The PDK used here is ASAP7 with modified .lib files: the timing, capacitance and power values were changed, while the .lef, .gds and wire RC files are unchanged. All results below are for the modified .lib, and differ from what the original PDK gives.

==> config.mk <==
export PLATFORM = asap7
export DESIGN_NAME = fetch_unit
export DESIGN_NICKNAME = d
export VERILOG_FILES = /design/src/rtl/cpu_pkg.sv /design/src/rtl/fetch_wait_timer.sv /design/src/rtl/fetch_unit.sv
export SDC_FILE = /design/constraint.sdc
export NUM_CORES = 1
export LEC_CHECK = 0
export ABC_AREA = 0
export BC_NLDM_LIB_FILES = /design/modified/asap7sc7p5t_AO_RVT_FF_nldm_211120.lib /design/modified/asap7sc7p5t_INVBUF_RVT_FF_nldm_220122.lib /design/modified/asap7sc7p5t_OA_RVT_FF_nldm_211120.lib /design/modified/asap7sc7p5t_SIMPLE_RVT_FF_nldm_211120.lib /design/modified/asap7sc7p5t_SEQ_RVT_FF_nldm_220123.lib
export BUFFER_PORTS_ARGS = -buffer_cell BUFx2_ASAP7_75t_R
export CAP_MARGIN = 25
export CORE_MARGIN = 2.5
export CORE_UTILIZATION = 53
export CORNER = BC
export CTS_CLUSTER_DIAMETER = 50
export DETAILED_ROUTE_END_ITERATION = 8
export GPL_ROUTABILITY_DRIVEN = 0
export PLACE_DENSITY = 0.81
export RECOVER_POWER = 25
export REMOVE_ABC_BUFFERS = 1
export SYNTH_ARGS = -nofsm -noshare
export SYNTH_HDL_FRONTEND = slang
export SYNTH_HIERARCHICAL = 1
export SYNTH_MINIMUM_KEEP_SIZE = 0
export SYNTH_SLANG_ARGS = --single-unit
export TNS_END_PERCENT = 1
==> constraint.sdc <==
# times in ps, capacitances in fF
create_clock -name i_clock -period 211 [get_ports i_clock]
set_input_delay 21.1 -clock i_clock [delete_from_list [all_inputs] [get_ports i_clock]]
set_output_delay 21.1 -clock i_clock [all_outputs]
set_load 2 [all_outputs]
==> src/rtl/cpu_pkg.sv <==
// cpu_pkg: shared word width and fetch FSM state encoding
package cpu_pkg;
  localparam int WORD_W = 16;
  typedef enum logic [1:0] {S_IDLE, S_REQ, S_DONE, S_ERR} fetch_state_t;
endpackage

==> src/rtl/fetch_wait_timer.sv <==
// fetch_wait_timer: 8-bit count of unacknowledged request cycles
module fetch_wait_timer #(
  parameter int LIMIT = 15
) (
  input  logic i_clock,
  input  logic i_reset,
  input  logic i_clear,
  input  logic i_enable,
  output logic o_expired
);
  localparam logic [7:0] LAST = 8'(LIMIT - 1);
  logic [7:0] r_count;
  always_ff @(posedge i_clock)
    if (i_reset || i_clear) r_count <= '0;
    else if (i_enable) r_count <= r_count + 8'd1;
  // high in the cycle whose missing ack would make the count reach LIMIT
  assign o_expired = r_count == LAST;
endmodule

==> src/rtl/fetch_unit.sv <==
// fetch_unit: instruction fetch FSM with wait timeout, flush and registered IR/pc_next
module fetch_unit import cpu_pkg::*; #(
  parameter int PC_STEP  = 2,
  parameter int MAX_WAIT = 15
) (
  input  logic              i_clock,
  input  logic              i_reset,
  input  logic              i_start,
  input  logic              i_flush,
  input  logic [WORD_W-1:0] i_pc_in,
  output logic              o_mem_req,
  output logic [WORD_W-1:0] o_mem_addr,
  input  logic              i_mem_ack,
  input  logic [WORD_W-1:0] i_mem_rdata,
  output logic [WORD_W-1:0] o_instr,
  output logic [WORD_W-1:0] o_pc_next,
  output logic              o_fetch_done,
  output logic              o_busy,
  output logic              o_fetch_err
);
  localparam logic [WORD_W-1:0] STEP = WORD_W'(PC_STEP);
  fetch_state_t r_state, w_next;
  logic [WORD_W-1:0] r_mem_addr, r_instr, r_pc_next;
  logic w_in_req, w_launch, w_ack, w_expired;
  fetch_wait_timer #(.LIMIT(MAX_WAIT)) u_timer (
    .i_clock  (i_clock),
    .i_reset  (i_reset),
    .i_clear  (w_launch),
    .i_enable (w_in_req && !i_mem_ack && !i_flush),
    .o_expired(w_expired)
  );
  always_ff @(posedge i_clock)
    if (i_reset) r_state <= S_IDLE;
    else r_state <= w_next;
  // flush dominates start and ack everywhere; ack beats timeout
  always_comb begin
    w_in_req = r_state == S_REQ;
    w_launch = !w_in_req && i_start && !i_flush;
    w_ack    = w_in_req && i_mem_ack && !i_flush;
    w_next   = i_flush ? S_IDLE
             : w_in_req ? (i_mem_ack ? S_DONE : w_expired ? S_ERR : S_REQ)
             : i_start ? S_REQ
             : r_state == S_ERR ? S_ERR : S_IDLE;
  end
  always_ff @(posedge i_clock)
    if (i_reset) begin
      r_mem_addr <= '0;
      r_instr    <= '0;
      r_pc_next  <= '0;
    end else begin
      if (w_launch) r_mem_addr <= i_pc_in;
      if (w_ack) begin
        r_instr   <= i_mem_rdata;
        r_pc_next <= r_mem_addr + STEP;
      end
    end
  always_comb begin
    o_mem_req    = r_state == S_REQ;
    o_busy       = r_state == S_REQ;
    o_fetch_done = r_state == S_DONE;
    o_fetch_err  = r_state == S_ERR;
    o_mem_addr   = r_mem_addr;
    o_instr      = r_instr;
    o_pc_next    = r_pc_next;
  end
endmodule

==> asap7_excerpts/config.mk <==
# Excerpt of asap7/config.mk
# A value set with ?= is a default, which the design's own settings replace.
export DONT_USE_CELLS          = *x1p*_ASAP7* *xp*_ASAP7*
export DONT_USE_CELLS          += SDF* ICG*
export MIN_ROUTING_LAYER       ?= M2
export MIN_CLK_ROUTING_LAYER   ?= M4
export MAX_ROUTING_LAYER       ?= M7
==> asap7_excerpts/tech.lef <==
# Excerpt of asap7/lef/asap7_tech_1x_201209.lef
LAYER M2
  TYPE ROUTING ;
  DIRECTION HORIZONTAL ;
  WIDTH 0.018 ;
  PITCH 0.045 0.036 ;
END M2
LAYER M3
  TYPE ROUTING ;
  DIRECTION VERTICAL ;
  PITCH 0.036 ;
  WIDTH 0.018 ;
END M3
LAYER M4
  TYPE ROUTING ;
  DIRECTION HORIZONTAL ;
  PITCH 0.048 ;
  WIDTH 0.024 ;
END M4
LAYER M5
  TYPE ROUTING ;
  DIRECTION VERTICAL ;
  PITCH 0.048 ;
  WIDTH 0.024 ;
END M5
LAYER M6
  TYPE ROUTING ;
  DIRECTION HORIZONTAL ;
  PITCH 0.064 ;
  WIDTH 0.032 ;
END M6
LAYER M7
  TYPE ROUTING ;
  DIRECTION VERTICAL ;
  PITCH 0.064 ;
  WIDTH 0.032 ;
  TYPE ROUTING ;
  DIRECTION VERTICAL ;
END M7
# Excerpt of asap7/lef/asap7sc7p5t_28_R_1x_220121a.lef
SITE asap7sc7p5t
  CLASS CORE ;
  SIZE 0.054 BY 0.270 ;
END asap7sc7p5t
==> asap7_excerpts/setRC.tcl <==
# Excerpt of asap7/setRC.tcl
# Resistance in kohm and capacitance in fF, per um of wire. Final timing uses extracted values instead.
set_layer_rc -layer M2 -resistance 4.62311E-02 -capacitance 1.84542E-01
set_layer_rc -layer M3 -resistance 3.63251E-02 -capacitance 1.53955E-01
set_layer_rc -layer M4 -resistance 2.03083E-02 -capacitance 1.89434E-01
set_layer_rc -layer M5 -resistance 1.93005E-02 -capacitance 1.71593E-01
set_layer_rc -layer M6 -resistance 1.18619E-02 -capacitance 1.76146E-01
set_layer_rc -layer M7 -resistance 1.25311E-02 -capacitance 1.47030E-01
set_wire_rc -signal -resistance 3.23151E-02 -capacitance 1.73323E-01
set_wire_rc -clock -resistance 5.13971E-02 -capacitance 1.44549E-01
==> asap7_excerpts/modified/cells.lib <==
/* modified .lib (not the original values) */
/* An excerpt, not the whole library; the values are the modified ones that the flow read. It holds,
   for a selection of cell families, the type with the most total area after synthesis of the first
   run. Some cells of the worst setup path after synthesis of the first run are included. Some of
   that path's arcs have their delay table, with only the index points near the path's slews and
   loads. Where several tables fit an arc's edges, the slowest sets its delay; tables that set no
   delay on this path are left out. Further tables are examples, with their first few index points
   only. All files have the units and conditions of the first. Everything else is left out. */
/* /design/modified/asap7sc7p5t_AO_RVT_FF_nldm_211120.lib (modified) */
library (asap7sc7p5t_AO_RVT_FF_nldm_211120) {
  delay_model : table_lookup;
  capacitive_load_unit (1,ff);
  leakage_power_unit : "1pW";
  time_unit : "1ps";
  voltage_unit : "1V";
  input_threshold_pct_fall : 50;
  input_threshold_pct_rise : 50;
  nom_voltage : 0.77;
  output_threshold_pct_fall : 50;
  output_threshold_pct_rise : 50;
  slew_lower_threshold_pct_fall : 10;
  slew_lower_threshold_pct_rise : 10;
  slew_upper_threshold_pct_fall : 90;
  slew_upper_threshold_pct_rise : 90;
  lu_table_template (delay_template_7x7_x1) {
    variable_1 : input_net_transition;
    variable_2 : total_output_net_capacitance;
  }
  cell (AO211x2_ASAP7_75t_R) {
    area : 0.23328;
    pin (Y) {
      direction : output;
      function : "(A1 * A2) + (B) + (C)";
      timing () {
        related_pin : "A2";
        timing_sense : positive_unate;
        timing_type : combinational;
        cell_rise (delay_template_7x7_x1) {
          index_1 ("5, 10");
          index_2 ("2.88, 5.76");
          values ( \
            "15.1731, 18.1883", \
            "15.7994, 18.8168" \
          );
        }
      }
    }
    pin (A1) {
      direction : input;
      capacitance : 1.19885;
      rise_capacitance : 1.18016;
      fall_capacitance : 1.19885;
    }
    pin (A2) {
      direction : input;
      capacitance : 1.13602;
      rise_capacitance : 1.12523;
      fall_capacitance : 1.13602;
    }
    pin (B) {
      direction : input;
      capacitance : 1.08454;
      rise_capacitance : 1.06616;
      fall_capacitance : 1.08454;
    }
    pin (C) {
      direction : input;
      capacitance : 1.13288;
      rise_capacitance : 1.13288;
      fall_capacitance : 1.13047;
    }
  }
  cell (AOI21x1_ASAP7_75t_R) {
    area : 0.11664;
    leakage_power () {
      value : 54.131;
    }
    pin (Y) {
      direction : output;
      function : "(!A1 * !B) + (!A2 * !B)";
    }
    pin (A1) {
      direction : input;
      capacitance : 1.48775;
      rise_capacitance : 1.46794;
      fall_capacitance : 1.48775;
    }
    pin (A2) {
      direction : input;
      capacitance : 1.30772;
      rise_capacitance : 1.30661;
      fall_capacitance : 1.30772;
    }
    pin (B) {
      direction : input;
      capacitance : 1.48994;
      rise_capacitance : 1.48994;
      fall_capacitance : 1.48696;
    }
  }
}
/* /design/modified/asap7sc7p5t_INVBUF_RVT_FF_nldm_220122.lib (modified) */
library (asap7sc7p5t_INVBUF_RVT_FF_nldm_211120) {
  lu_table_template (delay_template_7x7_x1) {
    variable_1 : input_net_transition;
    variable_2 : total_output_net_capacitance;
  }
  cell (BUFx2_ASAP7_75t_R) {
    area : 0.0729;
    leakage_power () {
      value : 80.8901;
    }
    pin (Y) {
      direction : output;
      function : "A";
    }
    pin (A) {
      direction : input;
      capacitance : 0.611665;
      rise_capacitance : 0.611665;
      fall_capacitance : 0.611308;
    }
  }
  cell (BUFx3_ASAP7_75t_R) {
    area : 0.08748;
    pin (Y) {
      direction : output;
      function : "A";
      timing () {
        related_pin : "A";
        timing_sense : positive_unate;
        timing_type : combinational;
        cell_fall (delay_template_7x7_x1) {
          index_1 ("5, 10, 20");
          index_2 ("5.76, 11.52, 23.04");
          values ( \
            "14.1918, 18.3178, 26.1234", \
            "15.5749, 19.7026, 27.5199", \
            "18.2286, 22.3672, 30.1783" \
          );
        }
      }
    }
    pin (A) {
      direction : input;
      capacitance : 0.735124;
      rise_capacitance : 0.734968;
      fall_capacitance : 0.735124;
    }
  }
  cell (INVx1_ASAP7_75t_R) {
    area : 0.04374;
    leakage_power () {
      value : 23.1575;
    }
    pin (Y) {
      direction : output;
      function : "!A";
    }
    pin (A) {
      direction : input;
      capacitance : 0.765762;
      rise_capacitance : 0.765719;
      fall_capacitance : 0.765762;
    }
  }
  cell (INVx3_ASAP7_75t_R) {
    area : 0.0729;
    pin (Y) {
      direction : output;
      function : "!A";
      timing () {
        related_pin : "A";
        timing_sense : negative_unate;
        timing_type : combinational;
        cell_rise (delay_template_7x7_x1) {
          index_1 ("20, 40");
          index_2 ("1.44, 2.88");
          values ( \
            "5.77821, 7.57658", \
            "7.65772, 10.1288" \
          );
        }
      }
    }
    pin (A) {
      direction : input;
      capacitance : 2.19458;
      rise_capacitance : 2.19371;
      fall_capacitance : 2.19458;
    }
  }
}
/* /design/modified/asap7sc7p5t_OA_RVT_FF_nldm_211120.lib (modified) */
library (asap7sc7p5t_OA_RVT_FF_nldm_211120) {
  lu_table_template (delay_template_7x7_x1) {
    variable_1 : input_net_transition;
    variable_2 : total_output_net_capacitance;
  }
  power_lut_template (power_template_7x7_x1) {
    variable_1 : input_transition_time;
    variable_2 : total_output_net_capacitance;
  }
  cell (OA211x2_ASAP7_75t_R) {
    area : 0.11664;
    leakage_power () {
      value : 117.561;
    }
    pin (Y) {
      direction : output;
      function : "(A1 * B * C) + (A2 * B * C)";
      internal_power () {
        related_pin : "C";
        when : "(!A1 * A2 * B)";
        rise_power (power_template_7x7_x1) {
          index_1 ("5, 10");
          index_2 ("1.44, 2.88, 5.76");
          values ( \
            "0.193497, 0.198555, 0.206341", \
            "0.191702, 0.19659, 0.204442" \
          );
        }
      }
    }
    pin (A1) {
      direction : input;
      capacitance : 0.687281;
      rise_capacitance : 0.681532;
      fall_capacitance : 0.687281;
    }
    pin (A2) {
      direction : input;
      capacitance : 0.724432;
      rise_capacitance : 0.723985;
      fall_capacitance : 0.724432;
    }
    pin (B) {
      direction : input;
      capacitance : 0.555012;
      rise_capacitance : 0.555012;
      fall_capacitance : 0.54647;
    }
    pin (C) {
      direction : input;
      capacitance : 0.568021;
      rise_capacitance : 0.568021;
      fall_capacitance : 0.55771;
    }
  }
  cell (OA21x2_ASAP7_75t_R) {
    area : 0.10206;
    pin (Y) {
      direction : output;
      function : "(A1 * B) + (A2 * B)";
      timing () {
        related_pin : "B";
        timing_sense : positive_unate;
        timing_type : combinational;
        when : "(A1 * !A2)";
        cell_rise (delay_template_7x7_x1) {
          index_1 ("5, 10, 20, 40");
          index_2 ("1.44, 2.88, 5.76");
          values ( \
            "16.545, 19.1469, 23.6132", \
            "17.4815, 20.0818, 24.5483", \
            "19.3102, 21.9068, 26.377", \
            "22.1473, 24.8116, 29.3484" \
          );
        }
      }
    }
    pin (A1) {
      direction : input;
      capacitance : 0.785313;
      rise_capacitance : 0.774852;
      fall_capacitance : 0.785313;
    }
    pin (A2) {
      direction : input;
      capacitance : 0.823582;
      rise_capacitance : 0.823582;
      fall_capacitance : 0.823495;
    }
    pin (B) {
      direction : input;
      capacitance : 0.808128;
      rise_capacitance : 0.808128;
      fall_capacitance : 0.79915;
    }
  }
}
/* /design/modified/asap7sc7p5t_SIMPLE_RVT_FF_nldm_211120.lib (modified) */
library (asap7sc7p5t_SIMPLE_RVT_FF_nldm_250407) {
  lu_table_template (delay_template_7x7) {
    variable_1 : input_net_transition;
    variable_2 : total_output_net_capacitance;
  }
  power_lut_template (power_template_7x7) {
    variable_1 : input_transition_time;
    variable_2 : total_output_net_capacitance;
  }
  cell (AND2x2_ASAP7_75t_R) {
    area : 0.08748;
    cell_leakage_power : 100.528;
    leakage_power () {
      value : 100.528;
    }
    pin (Y) {
      direction : output;
      function : "(A * B)";
      timing () {
        related_pin : "A";
        timing_sense : positive_unate;
        timing_type : combinational;
        cell_rise (delay_template_7x7) {
          index_1 ("5, 10");
          index_2 ("1.44, 2.88");
          values ( \
            "11.5812, 13.5643", \
            "12.3543, 14.3354" \
          );
        }
      }
    }
    pin (A) {
      direction : input;
      capacitance : 0.610769;
      rise_capacitance : 0.610769;
      fall_capacitance : 0.598575;
    }
    pin (B) {
      direction : input;
      capacitance : 0.623172;
      rise_capacitance : 0.62223;
      fall_capacitance : 0.623172;
    }
  }
  cell (NAND2x1_ASAP7_75t_R) {
    area : 0.08748;
    cell_leakage_power : 55.4973;
    leakage_power () {
      value : 55.4973;
    }
    pin (Y) {
      direction : output;
      function : "(!A) + (!B)";
      timing () {
        related_pin : "A";
        timing_sense : negative_unate;
        timing_type : combinational;
        cell_rise (delay_template_7x7) {
          index_1 ("5, 10");
          index_2 ("0.72, 1.44");
          values ( \
            "7.44474, 9.36691", \
            "9.01822, 10.9519" \
          );
        }
      }
    }
    pin (A) {
      direction : input;
      capacitance : 1.42425;
      rise_capacitance : 1.42425;
      fall_capacitance : 1.37981;
    }
    pin (B) {
      direction : input;
      capacitance : 1.42633;
      rise_capacitance : 1.4242;
      fall_capacitance : 1.42633;
    }
  }
  cell (NOR2x1_ASAP7_75t_R) {
    area : 0.08748;
    cell_leakage_power : 43.5793;
    leakage_power () {
      value : 43.5793;
    }
    pin (Y) {
      direction : output;
      function : "(!A * !B)";
      timing () {
        related_pin : "B";
        timing_sense : negative_unate;
        timing_type : combinational;
        cell_rise (delay_template_7x7) {
          index_1 ("10, 20");
          index_2 ("1.44, 2.88, 5.76, 11.52");
          values ( \
            "9.713, 13.6431, 21.3232, 36.5297", \
            "12.2596, 16.8595, 24.5777, 39.8142" \
          );
        }
      }
    }
    pin (A) {
      direction : input;
      capacitance : 1.28554;
      rise_capacitance : 1.24225;
      fall_capacitance : 1.28554;
    }
    pin (B) {
      direction : input;
      capacitance : 1.30294;
      rise_capacitance : 1.30294;
      fall_capacitance : 1.30063;
    }
  }
  cell (OR2x2_ASAP7_75t_R) {
    area : 0.08748;
    cell_leakage_power : 60.8754;
    leakage_power () {
      value : 60.8754;
    }
    pin (Y) {
      direction : output;
      function : "(A) + (B)";
      timing () {
        related_pin : "A";
        timing_sense : positive_unate;
        timing_type : combinational;
        cell_rise (delay_template_7x7) {
          index_1 ("5, 10");
          index_2 ("1.44, 2.88");
          values ( \
            "7.99887, 9.31784", \
            "8.87286, 10.1884" \
          );
        }
      }
      internal_power () {
        related_pin : "B";
        rise_power (power_template_7x7) {
          index_1 ("5, 10, 20");
          index_2 ("1.44, 2.88, 5.76");
          values ( \
            "0.491986, 0.51614, 0.538223", \
            "0.477841, 0.500765, 0.524309", \
            "0.459551, 0.474954, 0.495928" \
          );
        }
      }
    }
    pin (A) {
      direction : input;
      capacitance : 0.522448;
      rise_capacitance : 0.510975;
      fall_capacitance : 0.522448;
    }
    pin (B) {
      direction : input;
      capacitance : 0.520558;
      rise_capacitance : 0.520558;
      fall_capacitance : 0.520039;
    }
  }
  cell (XOR2x2_ASAP7_75t_R) {
    area : 0.16038;
    cell_leakage_power : 86.746;
    leakage_power () {
      value : 86.746;
    }
    pin (Y) {
      direction : output;
      function : "(A * !B) + (!A * B)";
      timing () {
        related_pin : "A";
        timing_sense : non_unate;
        timing_type : combinational;
        cell_rise (delay_template_7x7) {
          index_1 ("5, 10, 20");
          index_2 ("1.44, 2.88");
          values ( \
            "15.4908, 17.2245", \
            "16.4748, 18.2112", \
            "18.1861, 19.924" \
          );
        }
      }
    }
    pin (A) {
      direction : input;
      capacitance : 1.16512;
      rise_capacitance : 1.0749;
      fall_capacitance : 1.16512;
    }
    pin (B) {
      direction : input;
      capacitance : 1.26564;
      rise_capacitance : 1.26564;
      fall_capacitance : 1.25798;
    }
  }
}
/* /design/modified/asap7sc7p5t_SEQ_RVT_FF_nldm_220123.lib (modified) */
library (asap7sc7p5t_SEQ_RVT_FF_nldm_220123) {
  lu_table_template (delay_template_7x7) {
    variable_1 : input_net_transition;
    variable_2 : total_output_net_capacitance;
  }
  power_lut_template (passive_power_template_7x1) {
    variable_1 : input_transition_time;
  }
  cell (DFFHQNx1_ASAP7_75t_R) {
    area : 0.2916;
    leakage_power () {
      value : 78.363;
    }
    pin (QN) {
      direction : output;
      function : "IQN";
      timing () {
        related_pin : "CLK";
        timing_sense : non_unate;
        timing_type : rising_edge;
        cell_fall (delay_template_7x7) {
          index_1 ("5, 10");
          index_2 ("5.76, 11.52");
          values ( \
            "32.2723, 41.73", \
            "33.2506, 42.6988" \
          );
        }
      }
    }
    pin (CLK) {
      direction : input;
      capacitance : 0.558551;
      rise_capacitance : 0.55367;
      fall_capacitance : 0.558551;
      internal_power () {
        when : "(!D * !QN)";
        fall_power (passive_power_template_7x1) {
          index_1 ("5, 10, 20");
          values ( \
            "0.883225, 0.876096, 0.86975" \
          );
        }
      }
    }
    pin (D) {
      direction : input;
      capacitance : 0.664844;
      rise_capacitance : 0.664844;
      fall_capacitance : 0.662604;
    }
    ff (IQN,IQNN) {
      clocked_on : "CLK";
      next_state : "!D";
    }
  }
}
(results with the modified .lib)
The excerpt's cells in the synthesized netlist of the first run
{"cell_type": "DFFHQNx1", "count": 58, "total_area_um2": 16.913}
{"cell_type": "OA211x2", "count": 40, "total_area_um2": 4.666}
{"cell_type": "OR2x2", "count": 35, "total_area_um2": 3.062}
{"cell_type": "INVx1", "count": 59, "total_area_um2": 2.581}
{"cell_type": "NAND2x1", "count": 11, "total_area_um2": 0.962}
{"cell_type": "AND2x2", "count": 10, "total_area_um2": 0.875}
{"cell_type": "BUFx2", "count": 12, "total_area_um2": 0.875}
{"cell_type": "OA21x2", "count": 8, "total_area_um2": 0.816}
{"cell_type": "BUFx3", "count": 6, "total_area_um2": 0.525}
{"cell_type": "NOR2x1", "count": 6, "total_area_um2": 0.525}
{"cell_type": "XOR2x2", "count": 3, "total_area_um2": 0.481}
{"cell_type": "AOI21x1", "count": 3, "total_area_um2": 0.350}
{"cell_type": "AO211x2", "count": 1, "total_area_um2": 0.233}
{"cell_type": "INVx3", "count": 1, "total_area_um2": 0.073}
{"cell_type": "types not in the excerpt (19)", "count": 65, "total_area_um2": 7.523}
{"cell_type": "total", "count": 318, "total_area_um2": 40.460}

Worst setup path after synthesis of the first run, arc by arc
No wires, ideal clock.
{"block": "synth_path_start", "path_type": "register to register", "launch_clock_arrival_ps": 0.0}
{"cell_type": "DFFHQNx1", "arc": "CLK->QN", "edge_in_out": "rise->fall", "input_slew_ps": 0.0, "fanout": 7, "load_fF": 6.42, "cell_delay_ps": 32.4}
{"cell_type": "INVx3", "arc": "A->Y", "edge_in_out": "fall->rise", "input_slew_ps": 26.4, "fanout": 3, "load_fF": 2.41, "cell_delay_ps": 7.7}
{"cell_type": "AO211x2", "arc": "A2->Y", "edge_in_out": "rise->rise", "input_slew_ps": 9.2, "fanout": 8, "load_fF": 5.21, "cell_delay_ps": 18.1}
{"cell_type": "INVx2", "arc": "A->Y", "edge_in_out": "rise->fall", "input_slew_ps": 13.5, "fanout": 8, "load_fF": 5.81, "cell_delay_ps": 9.8}
{"cell_type": "BUFx3", "arc": "A->Y", "edge_in_out": "fall->fall", "input_slew_ps": 13.4, "fanout": 10, "load_fF": 7.82, "cell_delay_ps": 17.9}
{"cell_type": "NOR2x1", "arc": "B->Y", "edge_in_out": "fall->rise", "input_slew_ps": 13.9, "fanout": 8, "load_fF": 5.46, "cell_delay_ps": 21.8}
{"cell_type": "OA21x2", "arc": "B->Y", "edge_in_out": "rise->rise", "input_slew_ps": 36.2, "fanout": 1, "load_fF": 0.81, "cell_delay_ps": 20.4}
{"cell_type": "OA21x2", "arc": "B->Y", "edge_in_out": "rise->rise", "input_slew_ps": 7.5, "fanout": 1, "load_fF": 0.66, "cell_delay_ps": 15.6}
{"block": "synth_path_end", "t_arrival_ps": 143.9, "t_required_ps": 201.4, "slack_ps": 57.5}

(results with the modified .lib)
==> flow_summary.toml, run 1 <==
[outcome]
status = "completed"

[setup_path]
critical_path.endpoint_type = "flop"
startpoint_type = "flop"
reg2reg_slack_ps = 42
path_class = "flop to flop"
crit_arrival_ps = 202
rr_startpoint = "r_state[0]"
path_max_fanout = 17
critPathLaunch = "r_state[0]"
worstPathRequired_ps = 244
rr_worst_depth = 6
r2r-end = "u_timer/r_count[0]"
endpoint = "u_timer/r_count[0]"

[power]
power_mw = 0.910
cellLeakagePower_nw = 23.8
p_sw_mw = 0.232
swShare = 0.254
p_per_area_nw_per_um2 = 18800
pwr-share-clk = 0.312
peakVddDrop_mv = 4.47
comb_power_share = 0.104
seqPwrFrac = 0.584
p_int_mw = 0.679

[final_layout]
fillers = 414
final_cell_mix = "99 x BUFx2, 59 x INVx1, 58 x DFFHQNx1, 40 x OA211x2, 35 x OR2x2"
drive_above_1_share = 0.531
nets = 435
seq_area_um2 = 16.9
final_util = 0.667
fin_cells = 465
antennaDiodeCount = 0
layout_commonest_cell = "BUFx2"
multi_input_area_um2 = 18.8
area_growth_pct = 19.9

[detailed_routing]
drcViolationCount = 0
vias = 3051
via_per_inst = 6.56
dr.pass1.iters = 4
wirelength_um = 883
postRouteAntennaNets = 0
wl_per_cell_um = 1.90
drt_iter0_markers = 80

[sta]
final_hold_viol_count = 0
fin_crit_sh = 0.800
finClkSkew_ps = 3.80
max_freq_mhz = 5920
slew_headroom = 0.683
period_needed_ps = 169
setup_viol_count_final = 0
drv_slew = 0
worstMarginPinSlew_ps = 101
rsz0062_at_grt = "false"
fin_tns_setup_ps = 0

[floorplanning]
core_um2 = 72.8
start_util = 0.556
die_w_um = 13.7
die_h_um = 13.7
row_count = 31
ios = 89
dieArea_um2 = 189

[grt]
grt_pass1_wl_um = 1400
grt_pass1_vias = 2858
grt_util_all_layers = 0.0566
grt_max_degree = 33
grt-ovfl-total = 0

[cts]
path_clk_slew_ps = 20
cts_buffers = 9
cts_max_level = 3
tritoncts = "built"
clkLatencyLatePin_ps = 39
clock_sinks = 58
root_buffer = "BUFx2"
clock_path_buffers = 2
post-cts-setup-buffers = 0

[logic_synthesis]
syn_area_um2 = 40.5
ys_types = 33
ys.flop_type = "DFFHQNx1"
async_reset_ff_frac = 0
syn-instance-count = 318
synth_warnings = 33
ys_seq_elements = 58
yosysSeqAreaShare = 0.418
avgSynthCellArea_um2 = 0.127

[placement]
dp_hpwl_um = 697
port_buffers = 88
place_inst = 448

[job]
maxCapViolCount = 0

[worst_hold_path]
hp-class = "primary input to flop"
==> power by group through the flow <==
stage / Clock [mW] / Sequential [mW] / Combinational, mW
CTS: 0.285 / 0.532 / 0.0958
finish: 0.284 / 0.532 / 0.0945
global placement: 0 / 0.552 / 0.0944
floorplan: 0 / 0.551 / 0.0604
global route: 0.299 / 0.533 / 0.100
detailed placement: 0 / 0.552 / 0.0951
==> per-stage QoR <==
step	hold WS, ps	setup slack (ps)	instance area (um^2)
2_1_floorplan	17.8	34.9	38.4
3_3_place_gp	28.3	43.7	46.9
3_5_place_dp	28.5	40.9	46.9
4_1_cts	0.917	41.1	48.5
5_1_grt	0.0297	35.0	48.5
6_report	2.26	42.2	48.5
==> Yosys cell counts (2+ instances only) <==
| master | n | area, um^2 |
|---|---|---|
| XNOR2x2 | 2 | 0.321 |
| OA31x2 | 3 | 0.656 |
| AND2x2 | 10 | 0.875 |
| OA211x2 | 40 | 4.67 |
| AOI21x1 | 3 | 0.350 |
| AND5x1 | 2 | 0.233 |
| BUFx2 | 12 | 0.875 |
| DFFHQNx1 | 58 | 16.9 |
| OR3x1 | 13 | 1.14 |
| OA21x2 | 8 | 0.816 |
| OR2x2 | 35 | 3.06 |
| OR5x1 | 4 | 0.467 |
| NAND2x1 | 11 | 0.962 |
| AND3x1 | 9 | 0.787 |
| BUFx3 | 6 | 0.525 |
| BUFx6f | 2 | 0.292 |
| INVx1 | 59 | 2.58 |
| OR4x1 | 8 | 0.816 |
| OAI21x1 | 5 | 0.583 |
| NOR3x1 | 2 | 0.321 |
| XOR2x2 | 3 | 0.481 |
| NOR2x1 | 6 | 0.525 |
| AND4x1 | 5 | 0.510 |
| AO21x1 | 3 | 0.262 |
==> logic make-up after synthesis <==
logic type      after synthesis  synth area share
compound gates               65             0.195
xor+xnor                      5            0.0198
buf+inv                      83             0.118
flops                        58             0.418
simple gates                107             0.249
==> final cells by class <==
class | instances | area share
Inverter | 61 | 0.0559
Multi-Input combinational cell | 177 | 0.387
Timing Repair Buffer | 91 | 0.140
Clock buffer | 12 | 0.0264
Sequential cell | 58 | 0.349
Tap cell | 62 | 0.0373
Clock inverter | 4 | 0.00541
==> worst min path at each step <==
| stage | cells after the start | slack (ps) | from | endpoint |
|---|---|---|---|---|
| after floorplan | 1 | 18 | i_reset | o_pc_next[10] |
| after global placement | 2 | 28 | o_pc_next[6] | o_pc_next[6] |
| after detailed placement | 2 | 28 | o_pc_next[6] | o_pc_next[6] |
| after CTS | 3 | 0.9 | i_mem_ack | r_state[0] |
| after global routing | 3 | 0.03 | i_mem_ack | r_state[0] |
| final | 3 | 2 | i_mem_ack | r_state[0] |
==> registers in the layout (all words and copies together) (netlist names) <==
name	count
u_timer/r_count	8
o_pc_next	16
o_instr	16
r_state	2
o_mem_addr	16
==> worst max-delay path, stage by stage, from the launching register on <==
cell	delay [ps]
DFFHQNx1	37
INVx3	9
AO211x2	23
INVx2	21
NOR2x1	32
OA21x2	22
OA21x2	16
==> per-layer routing <==
metal,up-vias,wire [um],GRT usage
M7,-,0,0
M6,0,0,0
M5,0,78,0.0376
M4,70,103,0.0346
M3,188,401,0.105
M2,1577,300,0.102
M1,1216,-,-
==> timing repair <==
item / in CTS / in global routing
resized for setup: 0 / 0
hold buffers: 1 / 0
endpoints found under the hold margin: 3 / 0
No activity file was read; power rests on OpenSTA's default activity.
==> run 2, diff against run 1 <==
ABC_AREA = 1   (was 0)
CORE_UTILIZATION = 48   (was 53)
PLACE_DENSITY = 0.77   (was 0.81)
clock period = 140 ps   (was 211 ps; I/O delays follow)
(results with the modified .lib)
==> flow_summary.toml, run 2 <==
[worst_hold_path]
hp-class = "primary input to flop"
hp-start = "i_pc_in[12]"

[final_layout]
drive_above_1_share = 0.468
final_util = 0.626
fillers = 472
area_growth_pct = 26.9
antennaDiodeCount = 0
final_cell_mix = "136 x BUFx2, 74 x INVx1, 58 x DFFHQNx1, 52 x AOI21x1, 33 x AO21x1"
nets = 503
layout_commonest_cell = "BUFx2"

[floorplanning]
row_count = 34
die_w_um = 14.4
start_util = 0.493
die_h_um = 14.4
core_um2 = 85.8
dieArea_um2 = 207
ios = 89

[setup_path]
crit_arrival_ps = 163
critPathLaunch = "r_state[0]"
path_class = "flop to flop"
path_max_fanout = 21
worstPathRequired_ps = 172
critical_path.endpoint_type = "flop"
startpoint_type = "flop"
rr_startpoint = "r_state[0]"

[logic_synthesis]
syn_area_um2 = 42.3
yosysMostFrequentCell = "INVx1"
ys.flop_type = "DFFHQNx1"
ys_top_cells_by_area = "DFFHQNx1 40%, AOI21x1 14%, INVx1 7.6%"
yosysTopAreaCellShare = 0.400
synth_warnings = 33
yosysSeqAreaShare = 0.400
synth_common_cells = "74 x INVx1, 58 x DFFHQNx1, 52 x AOI21x1, 33 x AO21x1, 24 x OR2x2"
avgSynthCellArea_um2 = 0.126
yosys.area.top_type = "DFFHQNx1"
ys_types = 34
async_reset_ff_frac = 0
ys_seq_elements = 58
syn-instance-count = 337

[cts]
ctsResizeCount = 0
cts_buffers = 9
clock_sinks = 58
post-cts-setup-buffers = 0
cts_max_level = 3
path_clk_slew_ps = 20
hold_buffers = 38
clock_path_buffers = 2
root_buffer = "BUFx2"
clkLatencyLatePin_ps = 38
tritoncts = "built"

[sta]
slew_headroom = 0.800
rsz0062_at_grt = "false"
drv_slew = 0
max_freq_mhz = 7600
finalWorstSetupSlack_ps = 8.35
finClkSkew_ps = 3.21
setup_viol_count_final = 0
worstMarginPinSlew_ps = 64.0
fin_crit_sh = 0.940
period_needed_ps = 132
final_hold_viol_count = 0

[grt]
grt_pass1_wl_um = 1490
grt_pass1_vias = 2966
grt_max_degree = 23
grt-ovfl-total = 0
grt_util_all_layers = 0.0551

[placement]
dp_hpwl_um = 745
pre_cts_ws_ps = 9.05
port_buffers = 88

[outcome]
status = "completed"

[power]
peakVddDrop_mv = 7.97
power_mw = 1.37
p_per_area_nw_per_um2 = 25600
cellLeakagePower_nw = 23.4

[detailed_routing]
vias = 3050
drcViolationCount = 0
wl_per_cell_um = 1.73
dr.pass1.iters = 3
wirelength_um = 933
via_per_inst = 5.67
drt_iter0_markers = 28
postRouteAntennaNets = 0

[job]
maxCapViolCount = 0
==> run 2: changes by cell type after synthesis, moves of 9 or more <==
cell | previous run | this run
AOI21x1 | 3 | 52
OA211x2 | 40 | 0
AO21x1 | 3 | 33
INVx1 | 59 | 74
OR2x2 | 35 | 24
XOR2x2 | 3 | 13
OR3x1 | 13 | 4
==> run 2: cell families after synthesis <==
group           count (synthesis)  synth area share
flops                          58             0.400
xor+xnor                       14            0.0531
buf+inv                        97             0.133
simple gates                   62             0.142
compound gates                106             0.272
==> run 2: path summary, 6_finish.rpt <==
| check | slack (ps) | end | cells after the start |
|---|---|---|---|
| max | 8 | o_pc_next[7] | 7 |
| min | 2 | o_mem_addr[12] | 3 |
| max reg2reg | 8 | o_pc_next[7] | 7 |
| min reg2reg | 23 | o_instr[12] | 1 |
==> run 2: stage by stage <==
| stage | TNS, ps | hold slack (ps) | std cells | cell area (um^2) |
|---|---|---|---|---|
| floorplan | -639 | 13.7 | 320 | 40.3 |
| global placement | 0 | 23.1 | 485 | 49.8 |
| detailed placement | 0 | 23.2 | 485 | 49.8 |
| CTS | 0 | 1.33 | 538 | 53.7 |
| global route | 0 | 0.0422 | 538 | 53.7 |
| finish | 0 | 2.26 | 538 | 53.7 |
==> run 2: final cells by class <==
cell class	count	area, um^2	area share
multi-input combinational	182	19.8	0.368
clock buffer	12	0.962	0.0179
tap	68	1.98	0.0369
clock inverter	3	0.175	0.00326
inverter	80	3.65	0.0679
sequential	58	16.9	0.315
timing repair buffer	135	10.3	0.191
==> run 2: report_power, final <==
group / internal [mW] / switching, mW
logic: 0.105 / 0.113
registers: 0.788 / 0.0274
clock network: 0.108 / 0.231
total: 1.00 / 0.371
==> run 2: critical path, stage by stage (launching register included) <==
cell and delay (ps):
DFFHQNx1 33, INVx3 8, AND2x4 14, AND2x6 18, INVx2 7, BUFx6f 18
AO21x1 15, AOI21x1 6
==> run 2: per-layer routing <==
layer | wire, um | track usage | vias to the layer above
M3 | 438 | 0.108 | 131
M2 | 348 | 0.107 | 1545
M4 | 81 | 0.0256 | 57
M7 | 0 | 0 | -
M5 | 65 | 0.0277 | 0
M1 | - | - | 1317
M6 | 0 | 0 | 0
==> run 3, diff against run 2 <==
PLACE_DENSITY = 0.85   (was 0.77)
SETUP_SLACK_MARGIN = 20.0   (was not set)
(results with the modified .lib)
==> flow_summary.toml, run 3 (synthesized netlist as in run 2, its figures left out) <==
[placement]
dp_hpwl_um = 724
place_inst = 484
port_buffers = 88
place_area_um2 = 49.7

[grt]
grt_util_all_layers = 0.0555
grt_max_degree = 33
grt-ovfl-total = 0
grt_pass1_wl_um = 1500
grt_pass1_vias = 3090

[power]
comb_power_share = 0.165
p_sw_mw = 0.378
cellLeakagePower_nw = 24.8
swShare = 0.274
peakVddDrop_mv = 6.12
pwr-share-clk = 0.244
p_int_mw = 1.00
seqPwrFrac = 0.591
power_mw = 1.38
p_per_area_nw_per_um2 = 25000

[detailed_routing]
wl_m3_um = 460
drt_iter0_markers = 52
wirelength_um = 960
drcViolationCount = 0
drt-m2-wl_um = 362
vias = 3190
dr.pass1.iters = 2
via_per_inst = 5.73
wl_per_cell_um = 1.72
postRouteAntennaNets = 0
routed-wl-m4_um = 73

[floorplanning]
die_w_um = 14.4
row_count = 34
core_um2 = 85.8
ios = 89
dieArea_um2 = 207
start_util = 0.493
die_h_um = 14.4

[final_layout]
layout_commonest_cell = "BUFx2"
antennaDiodeCount = 0
fin_cells = 557
final_area_um2 = 55.3
drive_above_1_share = 0.493
nets = 523
area_growth_pct = 30.7
final_cell_mix = "148 x BUFx2, 74 x INVx1, 57 x DFFHQNx1, 52 x AOI21x1, 33 x AO21x1"
final_util = 0.645

[setup_path]
critPathLaunch = "r_state[0]"
startpoint_type = "flop"
rr_startpoint = "r_state[0]"
critical_path.endpoint_type = "flop"
worst_path_max_delay_cell = "DFFHQNx1"
cp_cell_sequence = "INVx3, AND2x2, AND2x6, BUFx6f, AO21x1, AOI21x1"
worstPathRequired_ps = 172
path_max_fanout = 32
crit_arrival_ps = 163
slowest_delay_ps = 31
path_class = "flop to flop"

[job]
maxCapViolCount = 0

[cts]
root_buffer = "BUFx2"
clock_sinks = 58
clkLatencyLatePin_ps = 38
path_clk_slew_ps = 20
cts_max_level = 3
clock_path_buffers = 2
cts_buffers = 9
tritoncts = "built"

[sta]
drv_slew = 0
rsz0062_at_grt = "true"
setup_viol_count_final = 0
fin_crit_sh = 0.939
fin_tns_setup_ps = 0
finClkSkew_ps = 3.27
final_hold_viol_count = 0
max_freq_mhz = 7610
slew_headroom = 0.798
worstMarginPinSlew_ps = 64.7
period_needed_ps = 131

[worst_hold_path]
hp-start = "i_mem_rdata[14]"
hp-class = "primary input to flop"

[outcome]
status = "completed"
==> run 3: final timing paths <==
kind / cells past startpoint / slack [ps] / end
worst max-delay path: 6 / 9 / o_pc_next[3]
worst min-delay path: 5 / 2 / o_instr[14]
worst max register to register: 6 / 9 / o_pc_next[3]
worst min register to register: 1 / 23 / o_instr[1]
==> run 3: per-stage QoR <==
stage                     worst slack (ps)  hold WS (ps)
after floorplan                      -43.6          13.7
after global placement                12.6          23.1
after detailed placement              10.6          23.2
after CTS                             16.2         0.604
after global routing                  6.21         0.101
final                                 8.57          1.53
==> run 3: cell type report <==
class / count / area [um^2]
clock buffers: 11 / 0.889
clock inverters: 3 / 0.190
fillers: 421 / 30.5
inverters: 80 / 3.66
multi-input cells: 182 / 19.8
flip-flops and latches: 58 / 16.9
well taps: 68 / 1.98
repair buffers: 155 / 11.9
==> run 3: repair_timing <==
item                       in CTS  in global routing
cloned                          0                  0
gates resized for setup         4                  0
hold buffers                   38                 14
pin swaps                       2                  5
setup endpoints to repair      42                 42
setup buffers                   6                  1
hold endpoints to repair       34                 14
==> run 3: critical path, delay by kind of cell, from the launching register on <==
family                 cells  cell delay [ps]
buffers and inverters      2               20
AND/OR/NAND/NOR            2               33
flip-flops                 1               30
AO/OA/AOI/OAI              2               24
==> run 3: power by group through the flow <==
stage	registers [mW]	logic, mW	clock network (mW)
after CTS	0.815	0.223	0.340
after global routing	0.816	0.241	0.360
after detailed placement	0.844	0.200	0
after floorplan	0.841	0.129	0
after global placement	0.843	0.198	0
final	0.815	0.228	0.336
==> run 3: layer usage <==
| metal | track usage | vias up | share of wire |
|---|---|---|---|
| M1 | - | 1356 | - |
| M2 | 0.111 | 1623 | 0.38 |
| M3 | 0.109 | 149 | 0.48 |
| M4 | 0.0235 | 62 | 0.076 |
| M5 | 0.0279 | 0 | 0.066 |
| M6 | 0 | 0 | 0 |
| M7 | 0 | - | 0 |
